File: src/rtl/parity_pkg.sv
// Shared types and default sizing for the parity controller and its XOR generator.
package parity_pkg;

  localparam int WIDTH_DEF = 8;
  localparam int CNT_W_DEF = 8;

  typedef enum logic [1:0] {
    IDLE    = 2'd0,
    CAPTURE = 2'd1,
    EVAL    = 2'd2,
    SEND    = 2'd3
  } state_t;

endpackage

File: src/rtl/parity_gen.sv
// Combinational parity: XOR of every data bit, inverted when odd parity is requested.
module parity_gen
  import parity_pkg::*;
#(
  parameter int WIDTH = WIDTH_DEF
) (
  input  logic [WIDTH-1:0] data,
  input  logic             odd_mode,
  output logic             parity
);

  assign parity = (^data) ^ odd_mode;

endmodule

File: src/rtl/parity_ctrl.sv
// Parity generate/check controller: accepts one byte, evaluates parity, and holds the
// result until the consumer takes it, keeping frame and mismatch counters.
//
//   state   | meaning
//   --------+---------------------------------------------------------------
//   IDLE    | in_ready=1, waiting for in_valid; byte and mode bits captured
//   CAPTURE | registered byte presented to parity_gen
//   EVAL    | parity and error flag registered into the output fields
//   SEND    | out_valid=1, outputs frozen until out_ready; counters update
module parity_ctrl
  import parity_pkg::*;
#(
  parameter int WIDTH = WIDTH_DEF,
  parameter int CNT_W = CNT_W_DEF
) (
  input  logic             clk,
  input  logic             rst,
  input  logic             in_valid,
  input  logic [WIDTH-1:0] in_data,
  input  logic             in_chk,
  input  logic             chk_en,
  input  logic             odd_mode,
  output logic             in_ready,
  output logic             out_valid,
  output logic [WIDTH-1:0] out_data,
  output logic             out_parity,
  output logic             out_err,
  input  logic             out_ready,
  output logic [CNT_W-1:0] err_count,
  output logic [CNT_W-1:0] frame_count
);

  state_t           state;
  logic [WIDTH-1:0] data_q;
  logic             chk_q;
  logic             chk_en_q;
  logic             odd_q;
  logic             par;

  parity_gen #(.WIDTH(WIDTH)) u_parity_gen (
    .data     (data_q),
    .odd_mode (odd_q),
    .parity   (par)
  );

  always_ff @(posedge clk) begin
    if (rst) begin
      state       <= IDLE;
      in_ready    <= 1'b1;
      out_valid   <= 1'b0;
      out_data    <= '0;
      out_parity  <= 1'b0;
      out_err     <= 1'b0;
      err_count   <= '0;
      frame_count <= '0;
      data_q      <= '0;
      chk_q       <= 1'b0;
      chk_en_q    <= 1'b0;
      odd_q       <= 1'b0;
    end else begin
      case (state)
        IDLE: begin
          // mode bits are frozen here so later changes cannot touch the in-flight byte
          if (in_valid && in_ready) begin
            data_q   <= in_data;
            chk_q    <= in_chk;
            chk_en_q <= chk_en;
            odd_q    <= odd_mode;
            in_ready <= 1'b0;
            state    <= CAPTURE;
          end
        end
        CAPTURE: begin
          state <= EVAL;
        end
        EVAL: begin
          out_data   <= data_q;
          out_parity <= par;
          out_err    <= chk_en_q && (par != chk_q);
          out_valid  <= 1'b1;
          state      <= SEND;
        end
        SEND: begin
          if (out_ready) begin
            out_valid   <= 1'b0;
            in_ready    <= 1'b1;
            frame_count <= frame_count + 1'b1;
            if (out_err && (err_count != {CNT_W{1'b1}}))
              err_count <= err_count + 1'b1;
            state <= IDLE;
          end
        end
        default: begin
          out_valid <= 1'b0;
          in_ready  <= 1'b1;
          state     <= IDLE;
        end
      endcase
    end
  end

endmodule

File: config.mk
export PLATFORM = asap7
export DESIGN_NAME = parity_ctrl
export DESIGN_NICKNAME = d
export VERILOG_FILES = /design/src/rtl/parity_pkg.sv /design/src/rtl/parity_gen.sv /design/src/rtl/parity_ctrl.sv
export SDC_FILE = /design/constraint.sdc
export NUM_CORES = 1
export LEC_CHECK = 0
export ABC_AREA = 1
export BUFFER_PORTS_ARGS = -buffer_cell BUFx4_ASAP7_75t_R
export CAP_MARGIN = 40
export CORE_MARGIN = 1
export CORE_UTILIZATION = 60
export CORNER = TC
export DETAILED_ROUTE_END_ITERATION = 12
export MAX_ROUTING_LAYER = M5
export PLACE_DENSITY_LB_ADDON = 0.15
export REMOVE_ABC_BUFFERS = 1
export SYNTH_ARGS = -nofsm -noshare
export SYNTH_HDL_FRONTEND = slang
export SYNTH_SLANG_ARGS = --single-unit
File: constraint.sdc
# times in ps, capacitances in fF
create_clock -name clk -period 385 [get_ports clk]
set_input_delay 77 -clock clk [delete_from_list [all_inputs] [get_ports clk]]
set_output_delay 77 -clock clk [all_outputs]
set_load 10 [all_outputs]
==> results of run 1 <==
-- cell type report --
| class | instances | area, um2 |
|---|---|---|
| Fill cell | 243 | 11.21 |
| Sequential cell | 41 | 11.96 |
| Timing Repair Buffer | 42 | 4.287 |
| Clock buffer | 7 | 0.9185 |
| Inverter | 42 | 1.895 |
| Tap cell | 50 | 1.458 |
| Multi-Input combinational cell | 145 | 15.59 |
| Clock inverter | 1 | 0.07290 |
-- cells by family (layout without fill, tap and decap cells) --
family | after synthesis | count (layout) | synth area share
buffers and inverters | 52 | 92 | 0.08920
DFF | 41 | 41 | 0.3954
AOI/OAI and AO/OA | 53 | 53 | 0.1943
and+or+nand+nor | 81 | 81 | 0.2628
xor gates and xnor gates | 11 | 11 | 0.05834
-- worst reg2reg max path: stages, from the launching register on --
cell                  delay [ps]
DFFHQNx1_ASAP7_75t_R          74
INVx2_ASAP7_75t_R             21
AND3x1_ASAP7_75t_R            57
NAND2x2_ASAP7_75t_R           18
NOR2x2_ASAP7_75t_R            26
INVx3_ASAP7_75t_R             15
OR3x1_ASAP7_75t_R             36
AND2x2_ASAP7_75t_R            27
NOR2x2_ASAP7_75t_R            10
-- worst min path at each step --
stage,from,endpoint,slack [ps]
after global placement,out_data[2],out_data[2],53
after global routing,rst,out_err,41
after detailed placement,out_data[0],out_data[0],53
final,rst,frame_count[7],44
after floorplan,out_data[0],out_data[0],51
after CTS,rst,out_err,42
-- sequential cells by signal, indices dropped and copies added, names as in the netlist --
name and count:
out_err 1, data_q 8, out_valid 1, frame_count 8
in_ready 1, out_data 8, err_count 8, out_parity 1
state 2, odd_q 1, chk_q 1, chk_en_q 1
-- cells in the mapped netlist (3+ instances only) --
| master | count |
|---|---|
| NOR2x2_ASAP7_75t_R | 4 |
| NAND3x1_ASAP7_75t_R | 4 |
| NAND2x1_ASAP7_75t_R | 28 |
| OR3x1_ASAP7_75t_R | 5 |
| INVx1_ASAP7_75t_R | 39 |
| AND3x1_ASAP7_75t_R | 17 |
| NOR2x1_ASAP7_75t_R | 13 |
| OA21x2_ASAP7_75t_R | 5 |
| XOR2x2_ASAP7_75t_R | 8 |
| OAI21x1_ASAP7_75t_R | 8 |
| DFFHQNx1_ASAP7_75t_R | 41 |
| AOI21x1_ASAP7_75t_R | 14 |
| NAND2x2_ASAP7_75t_R | 3 |
| XNOR2x2_ASAP7_75t_R | 3 |
| OA211x2_ASAP7_75t_R | 11 |
| AO21x1_ASAP7_75t_R | 13 |
| BUFx2_ASAP7_75t_R | 9 |
-- layer usage --
layer | up-vias | GRT usage | share of wire
M5 | 0 | 0.02793 | 0.045
M7 | - | - | 0
M3 | 82 | 0.1520 | 0.49
M6 | 0 | - | 0
M2 | 1012 | 0.1562 | 0.38
M4 | 28 | 0.03080 | 0.084
M1 | 838 | - | -
-- metrics by stage --
step	utilization	hold WS, ps
after detailed placement	0.7425	53.13
after global placement	0.7425	52.77
final	0.7634	43.80
after global routing	0.7634	41.32
after floorplan	-	51.37
after CTS	0.7634	42.36
-- where the power goes --
group	switching (mW)	total (mW)	internal, mW
registers	0.00898	0.148	0.139
logic	0.0549	0.0953	0.0404
clock network	0.0423	0.0870	0.0447
==> qor.txt, run 1 <==
CRITICAL PATH
----------------------------------------------------------------------------------------
Worst setup path class .................................................... register to register
Biggest cell delay along the critical path ................................        74 ps
Worst setup path endpoint ................................................. err_count[5]
Internal reg-to-reg setup slack ...........................................        87 ps
CP bufs+invs ..............................................................            2
Crit. path cell count .....................................................            8
Critical path data arrival time ...........................................       338 ps
Cell Chain, Critical Path ................................................. INVx2 -> AND3x1 -> NAND2x2 -> NOR2x2 -> INVx3 -> OR3x1 -> AND2x2 -> NOR2x2
Launch point of the worst path ............................................     state[1]
Slowest cell on crit path ................................................. DFFHQNx1_ASAP7_75t_R
FF-to-FF Start ............................................................     state[1]
Dominant cell type by count on the critical path .......................... NOR2x2_ASAP7_75t_R
Required time of the worst setup path .....................................       425 ps
Depth of the most critical reg-to-reg path ................................            8
Reg2reg end ............................................................... err_count[5]
Cell family with most CP delay ............................................ simple AND/OR/NAND/NOR gates
Startpoint type of the worst setup path ...................................     register
Largest driver fanout on the critical path ................................            7
Critical path endpoint category ...........................................     register

FINISH
----------------------------------------------------------------------------------------
Area of all placed cells without fillers ..................................    36.17 um2
Leading cell type in the layout, fill and taps excluded ................... BUFx4_ASAP7_75t_R
Antenna cells .............................................................            0
Non-filler instance count after layout ....................................          328
Highest-count cells in the layout ignoring fill and taps .................. BUFx4_ASAP7_75t_R (42), DFFHQNx1_ASAP7_75t_R (41), INVx1_ASAP7_75t_R (39)
Fraction of layout cells with a size suffix above 1 .......................       0.3273
Area growth from synthesis to final layout ................................       19.62%
Final-stage net count .....................................................          292

PLACED DESIGN
----------------------------------------------------------------------------------------
Placed cell count .........................................................          320
PortBufs ..................................................................           42
Weighted congestion reported at the end of routability-driven placement ...       0.5718
Dpl ws ....................................................................     78.09 ps
HPWL Detailed .............................................................     359.6 um
Area of placed instances ..................................................    35.18 um2

GLOBAL ROUTING
----------------------------------------------------------------------------------------
Aggregate global routing overflow .........................................            0
Largest net degree at the start of global routing .........................           30
Total Routing Usage GR ....................................................      0.09790
Via count of the first global-routing pass ................................         1916
First-pass GRT wire length ................................................       788 um

CLOCK NETWORK
----------------------------------------------------------------------------------------
H-tree depth reported by CTS ..............................................            2
Worst-case clock buffer depth .............................................            2
Total CTS buffers .........................................................            5
Cts hold-fix bufs .........................................................            0
CTS clock-pin slew for the worst setup and hold paths .....................        39 ps
Number of buffers added for setup after CTS ...............................            0
Clock latency on the worst-skew pair ......................................        54 ps
# resized after CTS .......................................................            0
Root Buffer Master ........................................................ BUFx2_ASAP7_75t_R
Clk sinks .................................................................           41
Clock tree from TritonCTS .................................................         done

FLOORPLANNING
----------------------------------------------------------------------------------------
Count of standard-cell rows ...............................................           25
Total die area ............................................................    82.79 um2
Height of the chip ........................................................     9.099 um
Number of top-level design ports ..........................................           43
Starting Density ..........................................................       0.6382
Core box area .............................................................    47.39 um2
Width of the die ..........................................................     9.099 um

SYNTH
----------------------------------------------------------------------------------------
Share of the synthesized area in the top cell type ........................       0.3954
Fraction of registers with async set or reset after synthesis .............            0
Dominant register cell in the synthesized netlist ......................... DFFHQNx1_ASAP7_75t_R
Sequential cell area fraction in the yosys report .........................       0.3954
Cell area after technology mapping ........................................    30.24 um2
Number of synthesized register bits .......................................           41
Gate count of the mapped netlist ..........................................          238
Count of different cell masters after synthesis ...........................           26
Cell type contributing the most total cell area after synthesis ........... DFFHQNx1_ASAP7_75t_R
Dominant cells by area after synthesis .................................... DFFHQNx1_ASAP7_75t_R (40%), NAND2x1_ASAP7_75t_R (8.1%), INVx1_ASAP7_75t_R (5.6%)
Warnings, synthesis .......................................................            1
Average cell area after synthesis .........................................   0.1271 um2

ROUTING
----------------------------------------------------------------------------------------
ANT nets after route ......................................................            0
Iteration-0 DRC count of the detailed router ..............................           20
Vias/cell .................................................................        5.976
Remaining DRCs ............................................................            0
Sum of routed wire segments on M2 .........................................       177 um
Average wire per cell in the routed design ................................     1.418 um
M4 Wirelength .............................................................        39 um
M3 wire length ............................................................       227 um
Count of vias placed by the detailed router ...............................         1960
Number of search-and-repair iterations in the first detailed-routing pass .            3
Wire length reported by the detailed router ...............................       465 um

TIMING
----------------------------------------------------------------------------------------
Worst Max-Slew Pin Slew ...................................................     194.9 ps
Final setup viols .........................................................            0
Number of pins with negative max-slew slack in the final report ...........            0
Final Skew ................................................................     5.334 ps
Worst slew slack as a fraction of its limit ...............................       0.3909
Fin Setup TNS .............................................................         0 ps
Fin crit share ............................................................       0.7733
Crit path setup slack, layout .............................................     87.28 ps
Hold Vio Cnt, Final .......................................................            0
Unrepaired setup endpoints after global routing ...........................           no
Crit path time final ......................................................     297.7 ps
F_max .....................................................................     3359 MHz

OUTCOME
----------------------------------------------------------------------------------------
Status .................................................................... complete, no violations

HOLD PATH
----------------------------------------------------------------------------------------
Worst hold path type ...................................................... input pin to register
WHS Path Cells ............................................................            2

POWER
----------------------------------------------------------------------------------------
Total design power ........................................................    0.3300 mW
Worst-case vdd ir drop ....................................................      2166 uV
Pwr/cell area .............................................................  9121 nW/um2
Leakage dissipation .......................................................     33.35 nW

RUN
----------------------------------------------------------------------------------------
Count of maximum capacitance violations ...................................            0

No activity file was read; power rests on OpenSTA's default activity.
==> run 2, diff against run 1 <==
--- a/config.mk
+++ b/config.mk
@@ -9,7 +9,7 @@
 export BUFFER_PORTS_ARGS = -buffer_cell BUFx4_ASAP7_75t_R
 export CAP_MARGIN = 40
 export CORE_MARGIN = 1
-export CORE_UTILIZATION = 60
+export CORE_UTILIZATION = 50
 export CORNER = TC
 export DETAILED_ROUTE_END_ITERATION = 12
 export MAX_ROUTING_LAYER = M5
==> constraint.sdc (replaced) <==
# times in ps, capacitances in fF
create_clock -name clk -period 270 [get_ports clk]
set_input_delay 54 -clock clk [delete_from_list [all_inputs] [get_ports clk]]
set_output_delay 54 -clock clk [all_outputs]
set_load 10 [all_outputs]
==> run 2 against run 1 <==
Against the previous run:
- die area increased by 15%
- sequential power is 41% higher
- global-route usage fell by 0.83 points
- total power increased by 41%
- worst setup slack lost 77 ps
- via count up 5.2%
- clock skew decreased by 0.38 ps
- routed wire length increased by 9.2%
- clock power rose by 29%
- register-to-register slack worse by 77 ps
- largest cell class unchanged
==> qor.txt, run 2 (synthesis gave the netlist of run 1 again) <==
OUTCOME
----------------------------------------------------------------------------------------
Status .................................................................... complete, no violations

CLOCK NETWORK
----------------------------------------------------------------------------------------
Worst-case clock buffer depth .............................................            2   unchanged
Clock tree from TritonCTS .................................................         done
CTS clock-pin slew for the worst setup and hold paths .....................        38 ps   about the same
Root Buffer Master ........................................................ BUFx2_ASAP7_75t_R
Clk sinks .................................................................           41   unchanged
Clock latency on the worst-skew pair ......................................        54 ps   about the same
# resized after CTS .......................................................            0   unchanged
Number of buffers added for setup after CTS ...............................            0   unchanged
Cts hold-fix bufs .........................................................            0   unchanged
Total CTS buffers .........................................................            5   unchanged
H-tree depth reported by CTS ..............................................            2   unchanged

ROUTING
----------------------------------------------------------------------------------------
Remaining DRCs ............................................................            0   unchanged
Count of vias placed by the detailed router ...............................         2061   +5.2%
ANT nets after route ......................................................            0   unchanged
Number of search-and-repair iterations in the first detailed-routing pass .            2   -1
Wire length reported by the detailed router ...............................       508 um   +9.2%
Vias/cell .................................................................        5.905   -1.2%
Iteration-0 DRC count of the detailed router ..............................           20   unchanged
Average wire per cell in the routed design ................................     1.456 um   +2.7%

FLOORPLANNING
----------------------------------------------------------------------------------------
Width of the die ..........................................................     9.776 um   +7.4%
Core box area .............................................................    58.38 um2   +23%
Count of standard-cell rows ...............................................           28   +12%
Number of top-level design ports ..........................................           43   unchanged
Height of the chip ........................................................     9.776 um   +7.4%
Starting Density ..........................................................       0.5180   -0.1202
Total die area ............................................................    95.57 um2   +15%

PLACED DESIGN
----------------------------------------------------------------------------------------
Area of placed instances ..................................................    36.73 um2   +4.4%
PortBufs ..................................................................           42   unchanged
Weighted congestion reported at the end of routability-driven placement ...       0.5635   -1.5%
Placed cell count .........................................................          341   +6.6%
HPWL Detailed .............................................................       389 um   +8.2%

CRITICAL PATH
----------------------------------------------------------------------------------------
Largest driver fanout on the critical path ................................            4   -3
Startpoint type of the worst setup path ...................................     register
Critical path data arrival time ...........................................       301 ps   -37 ps
Worst setup path class .................................................... register to register
Cell Chain, Critical Path ................................................. INVx1 -> AND3x1 -> NAND2x2 -> OR3x1 -> OR3x1 -> AND2x4 -> NOR2x2
Required time of the worst setup path .....................................       311 ps   -114 ps
Slowest cell on crit path ................................................. DFFHQNx1_ASAP7_75t_R
Biggest cell delay along the critical path ................................        60 ps   -14 ps
Dominant cell type by count on the critical path .......................... OR3x1_ASAP7_75t_R
Critical path endpoint category ...........................................     register

FINISH
----------------------------------------------------------------------------------------
Register Area .............................................................    11.96 um2   unchanged
Multi-input gate area .....................................................    15.59 um2   unchanged
Area growth from synthesis to final layout ................................       24.25%
Highest-count cells in the layout ignoring fill and taps .................. BUFx4_ASAP7_75t_R (42), DFFHQNx1_ASAP7_75t_R (41), INVx1_ASAP7_75t_R (39)
Non-filler instance count after layout ....................................          349   +6.4%
Leading cell type in the layout, fill and taps excluded ................... BUFx4_ASAP7_75t_R
Antenna cells .............................................................            0   unchanged
Fraction of layout cells with a size suffix above 1 .......................       0.3618   +0.03444
Final-stage net count .....................................................          307   +5.1%
Filler Cells Inserted .....................................................          317   +30%
Area of all placed cells without fillers ..................................    37.57 um2   +3.9%

POWER
----------------------------------------------------------------------------------------
Total design power ........................................................    0.4646 mW   +41%
Worst-case vdd ir drop ....................................................      2786 uV   +29%
Pwr/cell area ............................................................. 12370 nW/um2   +36%
Leakage dissipation .......................................................     35.71 nW   +7.1%

GLOBAL ROUTING
----------------------------------------------------------------------------------------
Total Routing Usage GR ....................................................      0.08959   -0.008308
First-pass GRT wire length ................................................       874 um   +11%
Aggregate global routing overflow .........................................            0   unchanged
Largest net degree at the start of global routing .........................           23   -23%
Via count of the first global-routing pass ................................         2063   +7.7%

TIMING
----------------------------------------------------------------------------------------
Crit path time final ......................................................     259.3 ps   -38.38 ps
Final Skew ................................................................     4.957 ps   -0.3768 ps
F_max .....................................................................     3856 MHz   +15%
Worst Max-Slew Pin Slew ...................................................     66.85 ps   -128.0 ps
Number of pins with negative max-slew slack in the final report ...........            0   unchanged
Final setup viols .........................................................            0   unchanged
Fin Setup TNS .............................................................         0 ps   unchanged
Unrepaired setup endpoints after global routing ...........................           no
Post-route worst hold slack ...............................................     22.00 ps   -21.80 ps
Hold Vio Cnt, Final .......................................................            0   unchanged
Fin crit share ............................................................       0.9606   +0.1872
Worst slew slack as a fraction of its limit ...............................       0.7911   +0.4002

HOLD PATH
----------------------------------------------------------------------------------------
Worst hold path type ...................................................... input pin to register

RUN
----------------------------------------------------------------------------------------
Count of maximum capacitance violations ...................................            0   unchanged

[run 2: cell count changes in the layout (fill, tap and decap cells not counted)]
cell and delta:
INVx3_ASAP7_75t_R -1, BUFx2_ASAP7_75t_R +1, BUFx6f_ASAP7_75t_R +1, BUFx10_ASAP7_75t_R +2, BUFx24_ASAP7_75t_R -1, BUFx3_ASAP7_75t_R +14
BUFx4f_ASAP7_75t_R -1
[run 2: worst paths after layout]
kind                            slack, ps   startpoint  cells past startpoint             end
worst max-delay path                   11     state[0]                      7  frame_count[5]
worst min-delay path                   22          rst                      2         out_err
worst max register to register         11     state[0]                      7  frame_count[5]
worst min register to register         50  out_data[3]                      1     out_data[3]
[run 2: worst max-delay path, delay by kind of cell, from the launching register on]
kind | cells | cell delay, ps
buffers and inverters | 1 | 19
DFF | 1 | 60
and+or+nand+nor | 6 | 167
[run 2: report_power, final]
part           leakage (nW)  total (mW)  switching (mW)  internal (mW)
clock                  1.02       0.112          0.0584         0.0534
combinational          25.6       0.145          0.0824         0.0623
sequential             9.10       0.208          0.0104          0.198
[run 2: layer usage]
metal / track usage / vias up / wire length (um)
M1: - / 868 / -
M2: 0.1477 / 1083 / 204
M3: 0.1394 / 84 / 253
M4: 0.02388 / 26 / 31
M5: 0.02402 / 0 / 19
M6: - / 0 / 0
M7: - / - / 0
[run 2: final cells by class]
type	count	area share
multi-input combinational	145	0.4148
clock buffer	8	0.02251
sequential	41	0.3182
tap	56	0.04346
inverter	42	0.05045
timing repair buffer	57	0.1506
[run 2: per-stage QoR]
step,util,setup WS [ps]
after global placement,0.6291,13.50
after CTS,0.6436,9.813
after global routing,0.6436,0.8909
after floorplan,-,-13.23
final,0.6436,10.65
after detailed placement,0.6291,10.22
